Note: the PDK is modified. The flow below ran on ASAP7 with modified .lib files, in which the cells' delays, pin capacitances and power were randomly rescaled. The results are therefore not those of the original ASAP7. The other PDK files (.lef, .gds, wire RC) are unchanged.

$ cat config.mk
export PLATFORM = asap7
export DESIGN_NAME = simple_fifo_unpacker_flat
export DESIGN_NICKNAME = d
export VERILOG_FILES = /design/src/rtl/simple_adapter_pkg.sv /design/src/rtl/simple_fifo_unpacker_if.sv /design/src/rtl/simple_fifo_unpacker.sv /design/src/flat_wrapper.sv
export SDC_FILE = /design/constraint.sdc
export NUM_CORES = 1
export LEC_CHECK = 0
export ABC_AREA = 1
export CAP_MARGIN = 10
export CORE_MARGIN = 2.5
export CORE_UTILIZATION = 36
export CORNER = TC
export CTS_CLUSTER_DIAMETER = 8
export DETAILED_ROUTE_END_ITERATION = 10
export DONT_BUFFER_PORTS = 1
export GPL_ROUTABILITY_DRIVEN = 0
export PLACE_DENSITY = 0.52
export SYNTH_ARGS = -nofsm -noshare
export SYNTH_HDL_FRONTEND = slang
export SYNTH_SLANG_ARGS = --single-unit
export TC_NLDM_LIB_FILES = /design/modified/asap7sc7p5t_AO_RVT_TT_nldm_211120.lib /design/modified/asap7sc7p5t_INVBUF_RVT_TT_nldm_220122.lib /design/modified/asap7sc7p5t_OA_RVT_TT_nldm_211120.lib /design/modified/asap7sc7p5t_SIMPLE_RVT_TT_nldm_211120.lib /design/modified/asap7sc7p5t_SEQ_RVT_TT_nldm_220123.lib
$ cat constraint.sdc
# times in ps, capacitances in fF
create_clock -name clk -period 760 [get_ports clk]
set_input_delay 152 -clock clk [delete_from_list [all_inputs] [get_ports clk]]
set_output_delay 152 -clock clk [all_outputs]
set_load 5 [all_outputs]
$ cat src/rtl/simple_adapter_pkg.sv
// -----------------------------------------------------------------------------
// simple_adapter_pkg
// Shared definitions for the small/big FIFO adapter pair (packer + unpacker).
//   - state_e      : holding state of the serialiser
//   - ratio_of     : wide/narrow width ratio
//   - cnt_width    : beat counter width for a given ratio
//   - ratio_ok     : elaboration check (ratio is a power of two, at least 2)
//   - slice_idx    : which narrow slice of the wide word goes out on a beat
// -----------------------------------------------------------------------------
package simple_adapter_pkg;

  typedef enum logic {
    ST_EMPTY = 1'b0,
    ST_FULL  = 1'b1
  } state_e;

  function automatic int unsigned ratio_of(input int unsigned wide,
                                           input int unsigned narrow);
    return (narrow == 0) ? 0 : wide / narrow;
  endfunction

  function automatic int unsigned cnt_width(input int unsigned ratio);
    return (ratio < 2) ? 1 : $clog2(ratio);
  endfunction

  function automatic bit ratio_ok(input int unsigned wide,
                                  input int unsigned narrow);
    int unsigned r;
    if (narrow == 0) return 1'b0;
    if ((wide % narrow) != 0) return 1'b0;
    r = wide / narrow;
    return (r >= 2) && ((r & (r - 1)) == 0);
  endfunction

  // Beat number -> slice index; MS-first order walks the slices downwards.
  function automatic int unsigned slice_idx(input int unsigned beat,
                                            input int unsigned ratio,
                                            input bit          lsb_first);
    return lsb_first ? beat : (ratio - 1 - beat);
  endfunction

endpackage

$ cat src/rtl/simple_fifo_unpacker_if.sv
// -----------------------------------------------------------------------------
// simple_fifo_unpacker_if
// Bundles the FWFT FIFO read port and the narrow valid/ready output stream.
//   fifo_dat/fifo_last/fifo_empty : FIFO head word and status
//   fifo_rd_ena                   : pop request from the unpacker
//   m_valid/m_data/m_last/m_ready : narrow output stream
// Modports: master = unpacker side, slave = FIFO + downstream side.
// -----------------------------------------------------------------------------
interface simple_fifo_unpacker_if #(
  parameter int unsigned DATA_IN_WIDTH  = 128,
  parameter int unsigned DATA_OUT_WIDTH = 16
);

  logic [DATA_IN_WIDTH-1:0]  fifo_dat;
  logic                      fifo_last;
  logic                      fifo_empty;
  logic                      fifo_rd_ena;
  logic                      m_valid;
  logic [DATA_OUT_WIDTH-1:0] m_data;
  logic                      m_last;
  logic                      m_ready;

  modport master (
    input  fifo_dat, fifo_last, fifo_empty, m_ready,
    output fifo_rd_ena, m_valid, m_data, m_last
  );

  modport slave (
    output fifo_dat, fifo_last, fifo_empty, m_ready,
    input  fifo_rd_ena, m_valid, m_data, m_last
  );

endinterface

$ cat src/rtl/simple_fifo_unpacker.sv
// -----------------------------------------------------------------------------
// simple_fifo_unpacker
// Pops wide words from a first-word-fall-through FIFO and serialises each one
// into RATIO narrow beats. The packet-end flag of a word is carried onto its
// final beat. A new word is loaded on the accept of the previous word's final
// beat, so back-to-back words stream without a bubble.
// Ports:
//   clk   : clock, rising edge
//   rstn  : synchronous active-low reset
//   bus   : FIFO read port + output stream (master modport)
//   busy  : a word is held (same as m_valid)
//
// state    | meaning
// ---------+--------------------------------------------------------------
// ST_EMPTY | no word held, m_valid=0, waiting for a non-empty FIFO
// ST_FULL  | word held in sreg, beat cnt on m_data, m_valid=1
// -----------------------------------------------------------------------------
module simple_fifo_unpacker
  import simple_adapter_pkg::*;
#(
  parameter int unsigned DATA_IN_WIDTH  = 128,
  parameter int unsigned DATA_OUT_WIDTH = 16,
  parameter bit          LSB_FIRST      = 1'b1
) (
  input  logic                   clk,
  input  logic                   rstn,
  simple_fifo_unpacker_if.master bus,
  output logic                   busy
);

  localparam int unsigned      RATIO     = ratio_of(DATA_IN_WIDTH, DATA_OUT_WIDTH);
  localparam int unsigned      CNT_W     = cnt_width(RATIO);
  localparam int unsigned      FIRST_IDX = slice_idx(0, RATIO, LSB_FIRST);
  localparam logic [CNT_W-1:0] CNT_LAST  = CNT_W'(RATIO - 1);

  if (!ratio_ok(DATA_IN_WIDTH, DATA_OUT_WIDTH)) begin : g_bad_ratio
    $error("simple_fifo_unpacker: DATA_IN_WIDTH/DATA_OUT_WIDTH must be a power of two >= 2");
  end

  state_e                    state_q, state_d;
  logic [CNT_W-1:0]          cnt_q, cnt_d;
  logic [DATA_IN_WIDTH-1:0]  sreg_q, sreg_d;
  logic                      held_last_q, held_last_d;
  logic [DATA_OUT_WIDTH-1:0] m_data_q, m_data_d;
  logic                      m_valid_q, m_valid_d;
  logic                      m_last_q, m_last_d;

  logic                      accept;
  logic                      final_beat;
  logic                      load;
  logic [CNT_W-1:0]          cnt_nxt;
  logic [CNT_W-1:0]          next_idx;
  logic [DATA_OUT_WIDTH-1:0] sreg_slice [RATIO];

  for (genvar i = 0; i < RATIO; i++) begin : g_slice
    assign sreg_slice[i] = sreg_q[i*DATA_OUT_WIDTH +: DATA_OUT_WIDTH];
  end

  assign accept     = m_valid_q & bus.m_ready;
  assign final_beat = (cnt_q == CNT_LAST);
  // rstn is folded in so the FIFO is never popped on a reset edge.
  assign load       = ~bus.fifo_empty & rstn &
                      ((state_q == ST_EMPTY) | (accept & final_beat));
  assign cnt_nxt    = cnt_q + 1'b1;
  assign next_idx   = CNT_W'(slice_idx(32'(cnt_nxt), RATIO, LSB_FIRST));

  always_comb begin
    state_d     = state_q;
    cnt_d       = cnt_q;
    sreg_d      = sreg_q;
    held_last_d = held_last_q;
    m_data_d    = m_data_q;
    m_valid_d   = m_valid_q;
    m_last_d    = m_last_q;

    if (load) begin
      sreg_d      = bus.fifo_dat;
      cnt_d       = '0;
      held_last_d = bus.fifo_last;
      m_data_d    = bus.fifo_dat[FIRST_IDX*DATA_OUT_WIDTH +: DATA_OUT_WIDTH];
      m_valid_d   = 1'b1;
      m_last_d    = 1'b0;              // first beat is never the last (RATIO >= 2)
      state_d     = ST_FULL;
    end else if (accept && !final_beat) begin
      cnt_d    = cnt_nxt;
      m_data_d = sreg_slice[next_idx];
      m_last_d = held_last_q & (cnt_nxt == CNT_LAST);
    end else if (accept) begin
      m_valid_d = 1'b0;
      m_last_d  = 1'b0;
      state_d   = ST_EMPTY;
    end
  end

  always_ff @(posedge clk) begin
    if (!rstn) begin
      state_q     <= ST_EMPTY;
      cnt_q       <= '0;
      sreg_q      <= '0;
      held_last_q <= 1'b0;
      m_data_q    <= '0;
      m_valid_q   <= 1'b0;
      m_last_q    <= 1'b0;
    end else begin
      state_q     <= state_d;
      cnt_q       <= cnt_d;
      sreg_q      <= sreg_d;
      held_last_q <= held_last_d;
      m_data_q    <= m_data_d;
      m_valid_q   <= m_valid_d;
      m_last_q    <= m_last_d;
    end
  end

  assign bus.fifo_rd_ena = load;
  assign bus.m_valid     = m_valid_q;
  assign bus.m_data      = m_data_q;
  assign bus.m_last      = m_last_q;
  assign busy            = m_valid_q;

endmodule

$ cat src/flat_wrapper.sv
// flat-port wrapper written by rule: the top's interface ports become plain ports
module simple_fifo_unpacker_flat import simple_adapter_pkg::*;
#(
  parameter int unsigned DATA_IN_WIDTH  = 128,
  parameter int unsigned DATA_OUT_WIDTH = 16,
  parameter bit          LSB_FIRST      = 1'b1
)
  (clk, rstn, busy, bus_fifo_dat, bus_fifo_last, bus_fifo_empty, bus_m_ready, bus_fifo_rd_ena, bus_m_valid, bus_m_data, bus_m_last);
  simple_fifo_unpacker_if #(.DATA_IN_WIDTH(DATA_IN_WIDTH), .DATA_OUT_WIDTH(DATA_OUT_WIDTH)) bus_i ();
  input  logic clk;
  input  logic rstn;
  output logic busy;
  input wire logic [$bits(bus_i.fifo_dat)-1:0] bus_fifo_dat;
  input wire logic [$bits(bus_i.fifo_last)-1:0] bus_fifo_last;
  input wire logic [$bits(bus_i.fifo_empty)-1:0] bus_fifo_empty;
  input wire logic [$bits(bus_i.m_ready)-1:0] bus_m_ready;
  output wire logic [$bits(bus_i.fifo_rd_ena)-1:0] bus_fifo_rd_ena;
  output wire logic [$bits(bus_i.m_valid)-1:0] bus_m_valid;
  output wire logic [$bits(bus_i.m_data)-1:0] bus_m_data;
  output wire logic [$bits(bus_i.m_last)-1:0] bus_m_last;
  assign bus_i.fifo_dat = bus_fifo_dat;
  assign bus_i.fifo_last = bus_fifo_last;
  assign bus_i.fifo_empty = bus_fifo_empty;
  assign bus_i.m_ready = bus_m_ready;
  assign bus_fifo_rd_ena = bus_i.fifo_rd_ena;
  assign bus_m_valid = bus_i.m_valid;
  assign bus_m_data = bus_i.m_data;
  assign bus_m_last = bus_i.m_last;
  simple_fifo_unpacker #(.DATA_IN_WIDTH(DATA_IN_WIDTH), .DATA_OUT_WIDTH(DATA_OUT_WIDTH), .LSB_FIRST(LSB_FIRST)) u_core (.clk(clk), .rstn(rstn), .bus(bus_i), .busy(busy));
endmodule
$ cat asap7_excerpts/config.mk
# Some lines of asap7/config.mk
# A value set with ?= is a default, which the design's own settings replace.
export DONT_USE_CELLS          = *x1p*_ASAP7* *xp*_ASAP7*
export DONT_USE_CELLS          += SDF* ICG*
export PLACE_DENSITY ?= 0.60
export MIN_ROUTING_LAYER       ?= M2
export MIN_CLK_ROUTING_LAYER   ?= M4
export MAX_ROUTING_LAYER       ?= M7
$ cat asap7_excerpts/tech.lef
# Some lines of asap7/lef/asap7_tech_1x_201209.lef
LAYER M1
  TYPE ROUTING ;
  DIRECTION VERTICAL ;
  PITCH 0.036 ;
  WIDTH 0.018 ;
END M1
LAYER M2
  TYPE ROUTING ;
  DIRECTION HORIZONTAL ;
  WIDTH 0.018 ;
  PITCH 0.045 0.036 ;
END M2
LAYER M3
  TYPE ROUTING ;
  DIRECTION VERTICAL ;
  PITCH 0.036 ;
  WIDTH 0.018 ;
END M3
LAYER M4
  TYPE ROUTING ;
  DIRECTION HORIZONTAL ;
  PITCH 0.048 ;
  WIDTH 0.024 ;
END M4
LAYER M5
  TYPE ROUTING ;
  DIRECTION VERTICAL ;
  PITCH 0.048 ;
  WIDTH 0.024 ;
END M5
LAYER M6
  TYPE ROUTING ;
  DIRECTION HORIZONTAL ;
  PITCH 0.064 ;
  WIDTH 0.032 ;
END M6
LAYER M7
  TYPE ROUTING ;
  DIRECTION VERTICAL ;
  PITCH 0.064 ;
  WIDTH 0.032 ;
  TYPE ROUTING ;
  DIRECTION VERTICAL ;
END M7
# Some lines of asap7/lef/asap7sc7p5t_28_R_1x_220121a.lef
SITE asap7sc7p5t
  CLASS CORE ;
  SIZE 0.054 BY 0.270 ;
END asap7sc7p5t
$ cat asap7_excerpts/setRC.tcl
# Some lines of asap7/setRC.tcl
# Resistance in kohm and capacitance in fF, per um of wire. Final timing uses extracted values instead.
set_layer_rc -layer M2 -resistance 4.62311E-02 -capacitance 1.84542E-01
set_layer_rc -layer M3 -resistance 3.63251E-02 -capacitance 1.53955E-01
set_layer_rc -layer M4 -resistance 2.03083E-02 -capacitance 1.89434E-01
set_layer_rc -layer M5 -resistance 1.93005E-02 -capacitance 1.71593E-01
set_layer_rc -layer M6 -resistance 1.18619E-02 -capacitance 1.76146E-01
set_layer_rc -layer M7 -resistance 1.25311E-02 -capacitance 1.47030E-01
set_wire_rc -signal -resistance 3.23151E-02 -capacitance 1.73323E-01
set_wire_rc -clock -resistance 5.13971E-02 -capacitance 1.44549E-01
$ cat asap7_excerpts/modified/cells.lib
/* modified .lib (not the original values) */
/* Excerpt of the modified library that the flow read. Cells: for some kinds of gate, the type with
   the most total area after synthesis of the first run. Some cells of the worst setup path after
   layout of the first run are included. Some of that path's arcs have their delay table, with only
   the index points near the path's slews and loads. Of an arc's conditions, only those that set its
   delay on the path are kept. Further tables are examples, with their first few index points only.
   Units and nominal conditions, the same in each file, are given once. Other cells, attributes and
   tables are omitted. */
/* /design/modified/asap7sc7p5t_AO_RVT_TT_nldm_211120.lib (modified) */
library (asap7sc7p5t_AO_RVT_TT_nldm_211120) {
  delay_model : table_lookup;
  capacitive_load_unit (1,ff);
  leakage_power_unit : "1pW";
  time_unit : "1ps";
  voltage_unit : "1V";
  input_threshold_pct_fall : 50;
  input_threshold_pct_rise : 50;
  nom_voltage : 0.7;
  output_threshold_pct_fall : 50;
  output_threshold_pct_rise : 50;
  slew_lower_threshold_pct_fall : 10;
  slew_lower_threshold_pct_rise : 10;
  slew_upper_threshold_pct_fall : 90;
  slew_upper_threshold_pct_rise : 90;
  lu_table_template (delay_template_7x7_x1) {
    variable_1 : input_net_transition;
    variable_2 : total_output_net_capacitance;
  }
  power_lut_template (power_template_7x7_x1) {
    variable_1 : input_transition_time;
    variable_2 : total_output_net_capacitance;
  }
  cell (AO22x1_ASAP7_75t_R) {
    area : 0.13122;
    leakage_power () {
      value : 163.416;
    }
    pin (Y) {
      direction : output;
      function : "(A1 * A2) + (B1 * B2)";
      timing () {
        related_pin : "B1";
        timing_sense : positive_unate;
        timing_type : combinational;
        when : "(!A1 * A2 * B2)";
        cell_fall (delay_template_7x7_x1) {
          index_1 ("160, 320");
          index_2 ("0.72, 1.44, 2.88");
          values ( \
            "103.747, 110.5, 120.777", \
            "135.576, 143.178, 154.77" \
          );
        }
      }
      internal_power () {
        related_pin : "B2";
        when : "(!A1 * !A2 * B1)";
        rise_power (power_template_7x7_x1) {
          index_1 ("5, 10");
          index_2 ("0.72, 1.44, 2.88");
          values ( \
            "0.0912991, 0.0950409, 0.098582", \
            "0.0888096, 0.0921694, 0.0957898" \
          );
        }
      }
    }
    pin (A1) {
      direction : input;
      capacitance : 0.433012;
      rise_capacitance : 0.433012;
      fall_capacitance : 0.432374;
    }
    pin (A2) {
      direction : input;
      capacitance : 0.473948;
      rise_capacitance : 0.46894;
      fall_capacitance : 0.473948;
    }
    pin (B1) {
      direction : input;
      capacitance : 0.460441;
      rise_capacitance : 0.460441;
      fall_capacitance : 0.454243;
    }
    pin (B2) {
      direction : input;
      capacitance : 0.491193;
      rise_capacitance : 0.491193;
      fall_capacitance : 0.490957;
    }
  }
}
/* /design/modified/asap7sc7p5t_INVBUF_RVT_TT_nldm_220122.lib (modified) */
library (asap7sc7p5t_INVBUF_RVT_TT_nldm_211120) {
  lu_table_template (delay_template_7x7_x1) {
    variable_1 : input_net_transition;
    variable_2 : total_output_net_capacitance;
  }
  cell (BUFx2_ASAP7_75t_R) {
    area : 0.0729;
    leakage_power () {
      value : 268.759;
    }
    pin (Y) {
      direction : output;
      function : "A";
    }
    pin (A) {
      direction : input;
      capacitance : 0.598392;
      rise_capacitance : 0.598392;
      fall_capacitance : 0.598338;
    }
  }
  cell (BUFx3_ASAP7_75t_R) {
    area : 0.08748;
    pin (Y) {
      direction : output;
      function : "A";
      timing () {
        related_pin : "A";
        timing_sense : positive_unate;
        timing_type : combinational;
        cell_fall (delay_template_7x7_x1) {
          index_1 ("40, 80, 160, 320");
          index_2 ("11.52, 23.04, 46.08");
          values ( \
            "64.1399, 83.743, 122.748", \
            "78.4986, 98.294, 137.314", \
            "98.268, 118.375, 157.449", \
            "125.685, 146.148, 184.977" \
          );
        }
      }
    }
    pin (A) {
      direction : input;
      capacitance : 0.705141;
      rise_capacitance : 0.705141;
      fall_capacitance : 0.705114;
    }
  }
  cell (INVx1_ASAP7_75t_R) {
    area : 0.04374;
    leakage_power () {
      value : 87.4815;
    }
    pin (Y) {
      direction : output;
      function : "!A";
    }
    pin (A) {
      direction : input;
      capacitance : 0.607529;
      rise_capacitance : 0.607529;
      fall_capacitance : 0.607254;
    }
  }
  cell (INVx4_ASAP7_75t_R) {
    area : 0.08748;
    pin (Y) {
      direction : output;
      function : "!A";
      timing () {
        related_pin : "A";
        timing_sense : negative_unate;
        timing_type : combinational;
        cell_rise (delay_template_7x7_x1) {
          index_1 ("80, 160");
          index_2 ("11.52, 23.04");
          values ( \
            "61.177, 86.493", \
            "83.8254, 118.799" \
          );
        }
      }
    }
    pin (A) {
      direction : input;
      capacitance : 2.28972;
      rise_capacitance : 2.28938;
      fall_capacitance : 2.28972;
    }
  }
}
/* /design/modified/asap7sc7p5t_OA_RVT_TT_nldm_211120.lib (modified) */
library (asap7sc7p5t_OA_RVT_TT_nldm_211120) {
  lu_table_template (delay_template_7x7_x1) {
    variable_1 : input_net_transition;
    variable_2 : total_output_net_capacitance;
  }
  cell (OAI21x1_ASAP7_75t_R) {
    area : 0.11664;
    leakage_power () {
      value : 339.006;
    }
    pin (Y) {
      direction : output;
      function : "(!A1 * !A2) + (!B)";
      timing () {
        related_pin : "A1";
        timing_sense : negative_unate;
        timing_type : combinational;
        cell_fall (delay_template_7x7_x1) {
          index_1 ("20, 40");
          index_2 ("5.76, 11.52, 23.04");
          values ( \
            "47.0199, 76.8582, 136.402", \
            "55.4871, 85.593, 145.14" \
          );
        }
      }
    }
    pin (A1) {
      direction : input;
      capacitance : 1.03453;
      rise_capacitance : 1.03453;
      fall_capacitance : 1.02026;
    }
    pin (A2) {
      direction : input;
      capacitance : 0.885822;
      rise_capacitance : 0.885822;
      fall_capacitance : 0.885752;
    }
    pin (B) {
      direction : input;
      capacitance : 1.16314;
      rise_capacitance : 1.16115;
      fall_capacitance : 1.16314;
    }
  }
}
/* /design/modified/asap7sc7p5t_SIMPLE_RVT_TT_nldm_211120.lib (modified) */
library (asap7sc7p5t_SIMPLE_RVT_TT_nldm_211120) {
  lu_table_template (delay_template_7x7_x1) {
    variable_1 : input_net_transition;
    variable_2 : total_output_net_capacitance;
  }
  power_lut_template (power_template_7x7_x1) {
    variable_1 : input_transition_time;
    variable_2 : total_output_net_capacitance;
  }
  cell (AND2x2_ASAP7_75t_R) {
    area : 0.08748;
    leakage_power () {
      value : 392.439;
    }
    pin (Y) {
      direction : output;
      function : "(A * B)";
      internal_power () {
        related_pin : "B";
        rise_power (power_template_7x7_x1) {
          index_1 ("5, 10, 20");
          index_2 ("1.44, 2.88, 5.76");
          values ( \
            "0.192607, 0.201326, 0.210255", \
            "0.188887, 0.197511, 0.206644", \
            "0.182185, 0.18719, 0.195155" \
          );
        }
      }
    }
    pin (A) {
      direction : input;
      capacitance : 0.463993;
      rise_capacitance : 0.463993;
      fall_capacitance : 0.451299;
    }
    pin (B) {
      direction : input;
      capacitance : 0.505269;
      rise_capacitance : 0.504984;
      fall_capacitance : 0.505269;
    }
  }
  cell (AND4x1_ASAP7_75t_R) {
    area : 0.10206;
    pin (Y) {
      direction : output;
      function : "(A * B * C * D)";
      timing () {
        related_pin : "B";
        timing_sense : positive_unate;
        timing_type : combinational;
        cell_rise (delay_template_7x7_x1) {
          index_1 ("80, 160");
          index_2 ("1.44, 2.88");
          values ( \
            "51.4305, 59.4519", \
            "61.738, 69.8022" \
          );
        }
      }
    }
    pin (A) {
      direction : input;
      capacitance : 0.570835;
      rise_capacitance : 0.569724;
      fall_capacitance : 0.570835;
    }
    pin (B) {
      direction : input;
      capacitance : 0.53042;
      rise_capacitance : 0.53042;
      fall_capacitance : 0.519522;
    }
    pin (C) {
      direction : input;
      capacitance : 0.527332;
      rise_capacitance : 0.527332;
      fall_capacitance : 0.514646;
    }
    pin (D) {
      direction : input;
      capacitance : 0.545068;
      rise_capacitance : 0.545068;
      fall_capacitance : 0.53261;
    }
  }
  cell (NAND3x1_ASAP7_75t_R) {
    area : 0.16038;
    leakage_power () {
      value : 188.347;
    }
    pin (Y) {
      direction : output;
      function : "(!A) + (!B) + (!C)";
      timing () {
        related_pin : "A";
        timing_sense : negative_unate;
        timing_type : combinational;
        cell_rise (delay_template_7x7_x1) {
          index_1 ("5, 10, 20");
          index_2 ("0.72, 1.44");
          values ( \
            "15.0655, 20.0136", \
            "17.6054, 22.5818", \
            "22.8056, 27.9646" \
          );
        }
      }
    }
    pin (A) {
      direction : input;
      capacitance : 1.33239;
      rise_capacitance : 1.33126;
      fall_capacitance : 1.33239;
    }
    pin (B) {
      direction : input;
      capacitance : 1.29814;
      rise_capacitance : 1.29814;
      fall_capacitance : 1.24339;
    }
    pin (C) {
      direction : input;
      capacitance : 1.24424;
      rise_capacitance : 1.24424;
      fall_capacitance : 1.18431;
    }
  }
  cell (NOR2x1_ASAP7_75t_R) {
    area : 0.08748;
    leakage_power () {
      value : 118.991;
    }
    pin (Y) {
      direction : output;
      function : "(!A * !B)";
      timing () {
        related_pin : "A";
        timing_sense : negative_unate;
        timing_type : combinational;
        cell_rise (delay_template_7x7_x1) {
          index_1 ("5, 10, 20");
          index_2 ("0.72, 1.44, 2.88");
          values ( \
            "17.4728, 22.7547, 33.1603", \
            "20.3035, 25.6272, 36.0868", \
            "24.7979, 30.7217, 41.2375" \
          );
        }
      }
    }
    pin (A) {
      direction : input;
      capacitance : 1.00136;
      rise_capacitance : 0.963743;
      fall_capacitance : 1.00136;
    }
    pin (B) {
      direction : input;
      capacitance : 1.01718;
      rise_capacitance : 1.01718;
      fall_capacitance : 1.01471;
    }
  }
  cell (XOR2x2_ASAP7_75t_R) {
    area : 0.16038;
    leakage_power () {
      value : 399.623;
    }
    pin (Y) {
      direction : output;
      function : "(A * !B) + (!A * B)";
      timing () {
        related_pin : "A";
        timing_sense : positive_unate;
        timing_type : combinational;
        when : "!B";
        cell_rise (delay_template_7x7_x1) {
          index_1 ("5, 10");
          index_2 ("1.44, 2.88, 5.76");
          values ( \
            "24.8611, 29.0774, 36.3035", \
            "26.163, 30.3765, 37.6025" \
          );
        }
      }
    }
    pin (A) {
      direction : input;
      capacitance : 0.801128;
      rise_capacitance : 0.730058;
      fall_capacitance : 0.801128;
    }
    pin (B) {
      direction : input;
      capacitance : 0.845667;
      rise_capacitance : 0.845667;
      fall_capacitance : 0.838973;
    }
  }
}
/* /design/modified/asap7sc7p5t_SEQ_RVT_TT_nldm_220123.lib (modified) */
library (asap7sc7p5t_SEQ_RVT_TT_nldm_220123) {
  lu_table_template (delay_template_7x7) {
    variable_1 : input_net_transition;
    variable_2 : total_output_net_capacitance;
  }
  power_lut_template (passive_power_template_7x1) {
    variable_1 : input_transition_time;
  }
  cell (DFFHQNx1_ASAP7_75t_R) {
    area : 0.2916;
    leakage_power () {
      value : 436.5;
    }
    pin (QN) {
      direction : output;
      function : "IQN";
    }
    pin (CLK) {
      direction : input;
      capacitance : 0.460494;
      rise_capacitance : 0.460233;
      fall_capacitance : 0.460494;
      internal_power () {
        when : "(!D * !QN)";
        fall_power (passive_power_template_7x1) {
          index_1 ("5, 10");
          values ( \
            "0.573837, 0.570405" \
          );
        }
      }
    }
    pin (D) {
      direction : input;
      capacitance : 0.542057;
      rise_capacitance : 0.542057;
      fall_capacitance : 0.539035;
    }
    ff (IQN,IQNN) {
      clocked_on : "CLK";
      next_state : "!D";
    }
  }
  cell (DFFHQNx3_ASAP7_75t_R) {
    area : 0.32076;
    pin (QN) {
      direction : output;
      function : "IQN";
      timing () {
        related_pin : "CLK";
        timing_sense : non_unate;
        timing_type : rising_edge;
        cell_fall (delay_template_7x7) {
          index_1 ("10, 20, 40");
          index_2 ("11.52, 23.04, 46.08, 92.16");
          values ( \
            "95.7684, 114.087, 144.288, 198.567", \
            "99.2299, 117.545, 147.747, 202.027", \
            "105.143, 123.463, 153.666, 207.947" \
          );
        }
      }
    }
    pin (CLK) {
      direction : input;
      capacitance : 0.461004;
      rise_capacitance : 0.461004;
      fall_capacitance : 0.460742;
    }
    pin (D) {
      direction : input;
      capacitance : 0.54192;
      rise_capacitance : 0.54192;
      fall_capacitance : 0.539295;
    }
    ff (IQN,IQNN) {
      clocked_on : "CLK";
      next_state : "!D";
    }
  }
}
Results with the modified .lib:
; Word-level counts from Yosys, hierarchy flattened
; Index checks and enable logic that the tools add are counted.
; W data, S select, Z words.
[word_totals]
wordCells = 37
reg_bits = 150
input_bits = 133
[op_classes]
addsub = 1
n_reduce_logical = 7
n_bitwise = 10
n_mux = 9
n_lt_le_gt_ge = 1
eq_ne = 3
[ops]
columns = operator, count
row1 = $mux W16, 4
row2 = $bmux W16 S3, 1
row3 = $eq A3 B3 Y1 const B, 2
row4 = $reduce_bool A2 Y1, 3
row5 = $and A1 B1 Y1, 5
row6 = $ge A4 B4 Y1 const B, 1
row7 = $mux W1, 4
row8 = $not A3 Y4, 1
row9 = $add A3 B1 Y3 const B, 1
row10 = $not A1 Y1, 3
row11 = $ne A2 B2 Y1 const B, 1
row12 = $reduce_and A2 Y1, 1
row13 = $reduce_or A2 Y1, 1
row14 = $logic_and A1 B1 Y1, 1
row15 = $logic_not A1 Y1, 1
row16 = $or A1 B1 Y1, 1

; Longest topological paths before layout
; Gate-level depths: netlist of the first run.
[depth]
depth_word = 7
depth_mapped = 12
depth_no_buf = 8

; Worst setup path after synthesis of the first run
; Ideal clock, no wire load.
[synth_path]
path_type = input to output
start = input bus_m_ready
end = output bus_fifo_rd_ena
cell_stages = 6
path_buffers = 3
slack_ps = 242.4
arrival_time_ps = 365.6
path_cell_list = AND4x1 > OAI21x1 > BUFx6f > INVx5 > BUFx12f > BUFx6f
[synth_between]
elab_chain_len = 4
[synth_lines]
columns = element, line
row1 = from (decl), flat_wrapper.sv:16  ; input wire logic [$bits(bus_i.m_ready)-1:0] bus_m_ready;
row2 = $and A1 B1 Y1, simple_fifo_unpacker.sv:59  ; assign accept = m_valid_q & bus.m_ready;
row3 = $and A1 B1 Y1, simple_fifo_unpacker.sv:63  ; ((state_q == ST_EMPTY) | (accept & final_beat));
row4 = $or A1 B1 Y1, simple_fifo_unpacker.sv:63
row5 = $and A1 B1 Y1, simple_fifo_unpacker.sv:62  ; assign load = ~bus.fifo_empty & rstn &
row6 = to (decl), flat_wrapper.sv:17  ; output wire logic [$bits(bus_i.fifo_rd_ena)-1:0] bus_fifo_rd_ena;
; No other way between the ends.

; Final worst setup path of the first run
[layout_path]
start = register u_core.cnt_q[0]
end = register u_core.sreg_q[64]
[layout_between]
elab_chain_len = 4
[layout_lines]
columns = element, line
row1 = from (decl), simple_fifo_unpacker.sv:41  ; logic [CNT_W-1:0] cnt_q, cnt_d;
row2 = from (signal assigned), simple_fifo_unpacker.sv:106  ; cnt_q <= cnt_d;
row3 = $eq A3 B3 Y1, simple_fifo_unpacker.sv:60  ; assign final_beat = (cnt_q == CNT_LAST);
row4 = $and A1 B1 Y1, simple_fifo_unpacker.sv:63
row5 = $or A1 B1 Y1, simple_fifo_unpacker.sv:63
row6 = $and A1 B1 Y1, simple_fifo_unpacker.sv:62
row7 = to (signal assigned), simple_fifo_unpacker.sv:107  ; sreg_q <= sreg_d;
row8 = to (decl), simple_fifo_unpacker.sv:42  ; logic [DATA_IN_WIDTH-1:0] sreg_q, sreg_d;
; No other way between the ends.
; A chain may end at the register's enable or synchronous reset.

; Cells and area after synthesis of the first run, for the excerpt's cell types
[synth_cells_by_type]
columns = lib_cell, count, area_um2
row1 = DFFHQNx1, 150, 43.740
row2 = AO22x1, 126, 16.534
row3 = AND2x2, 85, 7.436
row4 = NAND3x1, 45, 7.217
row5 = INVx1, 147, 6.430
row6 = NOR2x1, 52, 4.549
row7 = OAI21x1, 35, 4.082
row8 = BUFx2, 26, 1.895
row9 = BUFx3, 13, 1.137
row10 = XOR2x2, 3, 0.481
row11 = AND4x1, 2, 0.204
row12 = INVx4, 2, 0.175
row13 = types not in the excerpt (15), 150, 15.119
row14 = all cells, 836, 109.000

; Slew, load and delay along the final worst setup path of the first run
; Loads are pin plus wire capacitance. Wire resistance can move a delay away from a plain table lookup.
[layout_path_start]
path_type = register to register
launch_clk_at_ps = 147.9
[layout_path_arcs]
columns = lib_cell, pins, edges, input_wire_delay_ps, input_slew_ps, output_load_fF, arc_delay_ps, t_out_ps
row1 = DFFHQNx3, CLK->QN, rise->fall, 0.0, 27.0, 29.77, 124.2, 272.1
row2 = INVx4, A->Y, fall->rise, 10.0, 109.3, 12.59, 71.0, 353.1
row3 = AND4x1, B->Y, rise->rise, 1.6, 88.8, 2.30, 57.3, 412.0
row4 = OAI21x1, A1->Y, rise->fall, 0.2, 33.2, 6.04, 54.0, 466.2
row5 = BUFx3, A->Y, fall->fall, 0.2, 83.2, 24.56, 99.8, 566.1
row6 = AND2x4, B->Y, fall->fall, 2.5, 101.0, 84.67, 103.1, 671.7
row7 = AO22x1, B1->Y, fall->fall, 37.3, 218.0, 0.69, 115.0, 824.0
[layout_capture]
arrival_time_ps = 824.1
required_time_ps = 896.7
slack_ps = 72.6

Results with the modified .lib:
==> reports/qor.yml, run 1 <==
grt_pass1_vias: 6141
finalCriticalPeriod_ps: 687
dpl.hpwl_um: 2030
synthArstFlopShare_pct: 0
status: "complete, no violations"
finalHoldViolations: 0
cts_sinks: 150
grt_max_degree: 134
grt_overflow_total: 0
fp.dieArea_um2: 502
core_area_um2: 295
finalCritPeriodShare_pct: 90.4
syn_area_per_cell_um2: 0.130
syn_inst: 836
p_leak_nw: 177
setup_violations: 0
power_density_nw_per_um2: 4680
netlist_top_cells_count: "DFFHQNx1 (150), INVx1 (147), AO22x1 (126), AND2x2 (85), NAND2x1 (63)"
relSlewSlack_pct: 17.5
cts_hold_buf: 0
synthesis.nets: 969
path_class: "register to register"
cp.required_ps: 897
critPathLaunchType: "register"
port_buffers: 0
htree_levels: 4
synth_ff_type: "DFFHQNx1"
wire_per_inst_um: 2.93
synth_most_common_cell: "DFFHQNx1"
drive_above_1_share_pct: 19.5
clkSlewWorstSetupHoldPaths_ps: 28
worst_slew_pin_slew_ps: 264
drtAntennaViolNets: 0
path_cells: "INVx4, AND4x1, OAI21x1, BUFx3, AND2x4, AO22x1"
worst_hold_slack_ps: 17.2
yosysTopAreaCell: "DFFHQNx1"
ir_drop_mv: 1.72
synth.distinct_cells: 27
synth_seq_cells: 150
synth_top_area_share_pct: 40.1
diodes: 0
crit_slowest_cell: "DFFHQNx3"
cts_buffers: 17
fin_cells: 943
fin_worst_skew_ps: 9.20
num-nets-final: 938
drv_slew: 0
grt_pass1_wl_um: 3880
rows: 63
root_buffer: "BUFx4"
cpPeakStageDelay_ps: 124
vias: 6483
arrival_ps: 824
dpl.cell_count: 908
die_w_um: 22.4
start_util_pct: 37.0
yosys-top-cells-area: "DFFHQNx1 (40%), AO22x1 (15%), AND2x2 (6.8%)"
final_util_pct: 38.2
die_y_um: 22.4
crit_path_end_kind: "register"
ios: 153
cp_max_fo: 133
netlist_area_um2: 109
drt-initial-drc-count: 125
postLayoutSetupSlackWorst_ps: 72.6
clk_latency_ps: 148
fill_cells: 1488
clockBufferDepth: 2
power_mw: 0.527
grt_use_total_pct: 6.48
area_delta_synth_final_pct: 3.25
rsz0062_at_grt: "false"
hold_class: "input pin to register"
yosys_warnings: 1
max_freq_mhz: 1450
yosysSeqAreaShare_pct: 40.1
regArea_um2: 43.8
r2r_slack_ps: 73
route.detailed.drc: 0
post-place-ws_ps: 102
setup_tns_ps: 0
routed_wirelength_um: 2760
firstDrtPassIters: 4
routed_via_density: 6.87
cts_tree: "done"
multi_input_area_um2: 52.2
place_area_um2: 107
final_area_um2: 113
cap_viol_max_count: 0
## cells by family (layout without fill, tap and decap cells)
family	count (synthesis)	in the layout	synth area share, %
AO/OA/AOI/OAI	187	187	21.5
flip-flops	150	150	40.1
buffers and inverters	212	193	12.0
XOR/XNOR	4	4	0.589
AND/OR/NAND/NOR	283	283	25.9
## final timing paths
| path | startpoint | endpoint | cells after the start |
|---|---|---|---|
| setup / recovery | u_core.cnt_q[0] | u_core.sreg_q[64] | 6 |
| hold / removal | rstn | u_core.state_q | 1 |
| setup reg to reg | u_core.cnt_q[0] | u_core.sreg_q[64] | 6 |
| hold reg to reg | u_core.sreg_q[50] | u_core.sreg_q[50] | 2 |
## state kept, by name (all words and copies together), names as in the netlist
signal,flops
u_core.held_last_q,1
u_core.cnt_q,3
u_core.state_q,1
u_core.bus.m_last,1
u_core.sreg_q,128
u_core.bus.m_data,16
## cells in the final DEF (no fill, tap or decap)
cell / n
AND2x2: 85
AND2x4: 1
AND3x1: 34
AND4x1: 2
AO21x1: 3
AO22x1: 126
AO22x2: 3
AOI21x1: 2
BUFx10: 20
BUFx2: 3
BUFx3: 6
BUFx4: 1
BUFx8: 2
DFFHQNx1: 149
DFFHQNx3: 1
INVx1: 147
INVx2: 2
INVx3: 3
INVx4: 8
INVx8: 1
NAND2x1: 63
NAND2x2: 1
NAND3x1: 45
NOR2x1: 52
OA21x2: 18
OAI21x1: 35
XNOR2x2: 1
XOR2x2: 3
## worst max-delay path, delay by kind of cell, from the launching register on
family	cells	cell delay, ps
AND/OR/NAND/NOR	2	160
buffers and inverters	2	171
flip-flops	1	124
AO/OA/AOI/OAI	2	169
## final cells by class
cell class	count	share of cell area [%]
clock inverters	5	0.363
multi-input cells	474	46.4
inverters	153	6.17
flip-flops and latches	150	38.9
clock buffers	26	4.22
well taps	126	3.26
repair buffers	6	0.466
repair inverters	3	0.233
## report_power, final
group	leakage (nW)	total, mW	internal (mW)	switching [mW]
logic	98.5	0.0725	0.0278	0.0445
clock network	14.5	0.194	0.102	0.0921
registers	64.2	0.261	0.253	0.00715
## layer usage
metal  routed length [um]  share of wire (%)  track usage [%]
M2                   1060                 38             13.0
M7                      0                  0                0
M6                      0                  0                0
M3                   1150                 42             11.3
M5                    245                8.9             3.98
M4                    296                 11             3.86
## timing repair
item / in CTS / in global routing
hold endpoints to repair: 0 / 0
resized for setup: 0 / 0
setup buffers: 0 / 1
endpoints found under the setup margin: 0 / 1
(Power assumes the default switching activity.)
==> run 2: changes to the inputs <==
==> constraint.sdc (replaced) <==
# times in ps, capacitances in fF
create_clock -name clk -period 760 [get_ports clk]
set_input_delay 114 -clock clk [delete_from_list [all_inputs] [get_ports clk]]
set_output_delay 114 -clock clk [all_outputs]
set_load 5 [all_outputs]
Results with the modified .lib:
==> reports/qor.yml, run 2 (synthesized netlist as in run 1, its figures left out) <==
dpl.hpwl_um: 2120
clk_latency_ps: 149
pwr-share-clk_pct: 36.5
regArea_um2: 43.8
cts_sinks: 150
grt_overflow_total: 0
layout_common_cells: "DFFHQNx1 (149), INVx1 (147), BUFx2 (138)"
route.detailed.drc: 0
routed_via_density: 6.76
status: "complete, no violations"
port_buffers: 0
largest_reg_flops: 128
post-place-ws_ps: 83.6
fin_worst_skew_ps: 8.54
drt-initial-drc-count: 97
postLayoutSetupSlackWorst_ps: 63.8
pwr-share-seq_pct: 47.8
cp_max_fo: 32
worst_slew_pin_slew_ps: 265
grt_use_total_pct: 6.93
setup_tns_ps: 0
start_util_pct: 37.0
ios: 153
drtAntennaViolNets: 0
core_area_um2: 295
cap_viol_max_count: 0
arrival_ps: 582
die_y_um: 22.4
clkSlewWorstSetupHoldPaths_ps: 28
num-nets-final: 1077
routed_wirelength_um: 2930
cts_buffers: 17
dpl.cell_count: 913
p_leak_nw: 197
critPathLaunchType: "register"
area_delta_synth_final_pct: 13.0
ir_drop_mv: 2.04
diodes: 0
relSlewSlack_pct: 17.3
firstDrtPassIters: 3
rows: 63
setup_violations: 0
htree_levels: 4
finalHoldViolations: 0
fill_cells: 1474
final_util_pct: 41.8
grt_pass1_wl_um: 4220
multi_input_area_um2: 52.2
finalCriticalPeriod_ps: 696
cts_tree: "done"
grt_pass1_vias: 6796
vias: 7319
clockBufferDepth: 2
wire_per_inst_um: 2.70
path_class: "register to output port"
switching_share_pct: 29.2
drive_above_1_share_pct: 31.2
top_layer: "M5"
finalCritPeriodShare_pct: 91.6
wl_m4_um: 264
drv_slew: 0
largest_register: "u_core.sreg_q"
worst_hold_slack_ps: 9.88
m2Wirelength_um: 1130
hold_class: "input pin to register"
grt_max_degree: 134
netSwitchingPower_mw: 0.158
root_buffer: "BUFx4"
fp.dieArea_um2: 502
wl_m3_um: 1360
max_freq_mhz: 1440
crit_path_end_kind: "output port"
rsz0062_at_grt: "false"
die_w_um: 22.4
combPwrFrac_pct: 15.8
p_int_mw: 0.384
power_density_nw_per_um2: 4410
fin_cells: 1083
cp.required_ps: 646
final_common_cell: "DFFHQNx1"
[run 2: cell types whose count changed in the layout (fill, tap and decap cells not counted), sizes merged]
cell,change
BUF,+137
INV,+2
CKINVDC,+1
[run 2: cell type report]
class	count	area share, %
Sequential cell	150	35.5
Clock buffer	21	3.37
Timing Repair Buffer	148	9.02
Multi-Input combinational cell	474	42.4
Tap cell	126	2.98
Clock inverter	11	1.03
Inverter	153	5.64
[run 2: worst max-delay path: stages, from the launching register on]
cell and delay (ps):
DFFHQNx1 70, INVx4 23, AND4x1 30, OAI21x1 119, INVx8 90, BUFx6f 83
[run 2: path summary, 6_finish.rpt]
| check | start | end | slack, ps | cells after the start |
|---|---|---|---|---|
| hold reg to reg | u_core.sreg_q[120] | u_core.sreg_q[120] | 90 | 2 |
| setup / recovery | u_core.cnt_q[2] | bus_fifo_rd_ena | 64 | 5 |
| setup reg to reg | u_core.cnt_q[0] | u_core.bus.m_data[9] | 76 | 8 |
| hold / removal | bus_fifo_dat[66] | u_core.sreg_q[66] | 10 | 2 |
[run 2: stage by stage]
step,area [um2],total power [mW]
finish,123,0.543
global route,123,0.560
CTS,123,0.547
detailed placement,108,0.344
global placement,108,0.344
floorplan,109,0.340
[run 2: metal layers]
layer	track usage, %	up-vias
M1	-	2922
M2	14.3	3950
M3	13.4	350
M4	3.32	97
M5	2.92	0
M6	0	0
M7	0	-
[run 2: timing repair]
action	4_1_cts	5_1_grt
hold buffers	131	7
endpoints found under the hold margin	146	7
setup endpoints to repair	0	0
gates resized for setup	0	0
setup buffers	0	0
[run 2: power groups by stage]
stage	logic, mW	clock network [mW]	registers (mW)
2_1_floorplan	0.0716	0	0.269
6_report	0.0855	0.198	0.259
3_5_place_dp	0.0751	0	0.269
3_3_place_gp	0.0751	0	0.269
5_1_grt	0.0910	0.209	0.260
4_1_cts	0.0863	0.202	0.259
==> run 3: changes to the inputs <==
--- a/config.mk
+++ b/config.mk
@@ -7,10 +7,11 @@
 export LEC_CHECK = 0
 export ABC_AREA = 1
 export CAP_MARGIN = 10
+export CORE_ASPECT_RATIO = 1.4
 export CORE_MARGIN = 2.5
 export CORE_UTILIZATION = 36
 export CORNER = TC
-export CTS_CLUSTER_DIAMETER = 8
+export CTS_CLUSTER_DIAMETER = 25
 export DETAILED_ROUTE_END_ITERATION = 10
 export DONT_BUFFER_PORTS = 1
 export GPL_ROUTABILITY_DRIVEN = 0
Results with the modified .lib:
==> reports/qor.yml, run 3 (synthesized netlist as in run 1, its figures left out) <==
grt_use_total_pct: 6.82
status: "complete, no violations"
port_buffers: 0
finalCritPeriodShare_pct: 86.3
path_class: "register to output port"
drt-initial-drc-count: 127
cpPeakStageDelay_ps: 126
wire_per_inst_um: 2.65
p_leak_nw: 195
arrival_ps: 542
ios: 153
cp_max_fo: 37
start_util_pct: 36.8
fp.dieArea_um2: 504
rsz0062_at_grt: "false"
largest_register: "u_core.sreg_q"
cts_tree: "done"
busiest_layer: "M3"
drv_slew: 0
area_delta_synth_final_pct: 12.7
routed_wirelength_um: 2910
hold_class: "input pin to register"
layout_common_cells: "DFFHQNx1 (149), INVx1 (147), BUFx2 (132)"
diodes: 0
die_w_um: 19.7
setup_tns_ps: 0
crit_slowest_cell: "DFFHQNx1"
grt_pass1_vias: 6693
largest_reg_flops: 128
use_m2_pct: 13.2
route.detailed.drc: 0
clkSlewWorstSetupHoldPaths_ps: 26
grt_pass1_wl_um: 4130
power_density_nw_per_um2: 4360
path_cells: "INVx2, AND4x1, OAI21x1, INVx8"
max_freq_mhz: 1520
num-nets-final: 1070
worst_hold_slack_ps: 10.5
clk_latency_ps: 148
critPathLaunchType: "register"
finalCriticalPeriod_ps: 656
drive_above_1_share_pct: 30.7
fill_cells: 1470
use_m3_pct: 14.0
fin_worst_skew_ps: 9.10
grt_overflow_total: 0
die_y_um: 25.6
root_buffer: "BUFx4"
setup_violations: 0
routed_via_density: 6.56
crit_path_end_kind: "output port"
firstDrtPassIters: 4
cap_viol_max_count: 0
worst_slew_pin_slew_ps: 264
core_area_um2: 296
dpl.hpwl_um: 2050
cts_buffers: 17
cts-resized-gates: 0
vias: 7214
grt_max_degree: 147
m4_usage_pct: 3.35
cts_sinks: 150
ir_drop_mv: 1.51
clockBufferDepth: 2
drtAntennaViolNets: 0
finalHoldViolations: 0
htree_levels: 4
rows: 75
relSlewSlack_pct: 17.4
cp.required_ps: 646
final_common_cell: "DFFHQNx1"
run 3: changes by cell type in the layout (fill, tap and decap cells not counted), sizes merged:
cell / before / now
BUF: 169 / 164
INV: 163 / 161
CKINVDC: 1 / 0
run 3: layout make-up:
| type | instances | area, um2 | area share [%] |
|---|---|---|---|
| Inverter | 153 | 6.94 | 5.65 |
| Timing Repair Buffer | 139 | 10.3 | 8.40 |
| Clock inverter | 6 | 0.467 | 0.380 |
| Tap cell | 150 | 4.37 | 3.56 |
| Multi-Input combinational cell | 474 | 52.2 | 42.5 |
| Timing Repair inverter | 2 | 0.175 | 0.142 |
| Sequential cell | 150 | 43.8 | 35.6 |
| Clock buffer | 25 | 4.62 | 3.76 |
run 3: path summary, 6_finish.rpt:
check                      from                    end  slack (ps)  depth (start not counted)
min reg2reg  u_core.sreg_q[116]     u_core.sreg_q[116]          90                          2
max reg2reg     u_core.cnt_q[1]  u_core.bus.m_data[15]         143                          7
max             u_core.cnt_q[1]        bus_fifo_rd_ena         104                          4
min                 bus_m_ready        u_core.cnt_q[2]          11                          2
run 3: what timing repair did:
action	CTS	global route
setup buffers	0	4
hold buffers	130	0
hold endpoints to repair	146	0
endpoints found under the setup margin	0	1
run 3: power by group:
part | switching [mW] | internal, mW | leakage (nW)
Sequential | 0.00631 | 0.253 | 64.2
Combinational | 0.0493 | 0.0349 | 117
Clock | 0.0925 | 0.0996 | 14.1
run 3: stage by stage:
step	setup slack (ps)	area, um2	total power, mW	std cells	utilization, %
after global placement	145	108	0.344	932	36.4
after floorplan	316	109	0.340	836	-
after detailed placement	141	108	0.344	932	36.4
after global routing	81.3	123	0.553	1099	41.5
after CTS	1.04	122	0.541	1093	41.3
final	104	123	0.536	1099	41.5
run 3: layer usage:
layer	wire length (um)	share of wire, %
M2	1070	37
M3	1420	49
M4	259	8.9
M5	162	5.6
M6	0	0
M7	0	0
run 3: worst max-delay path: cells and delay by family (launching register included):
kind	cells	cell delay [ps]
flip-flops	1	126
buffers and inverters	2	124
AO/OA/AOI/OAI	1	92
AND/OR/NAND/NOR	1	36
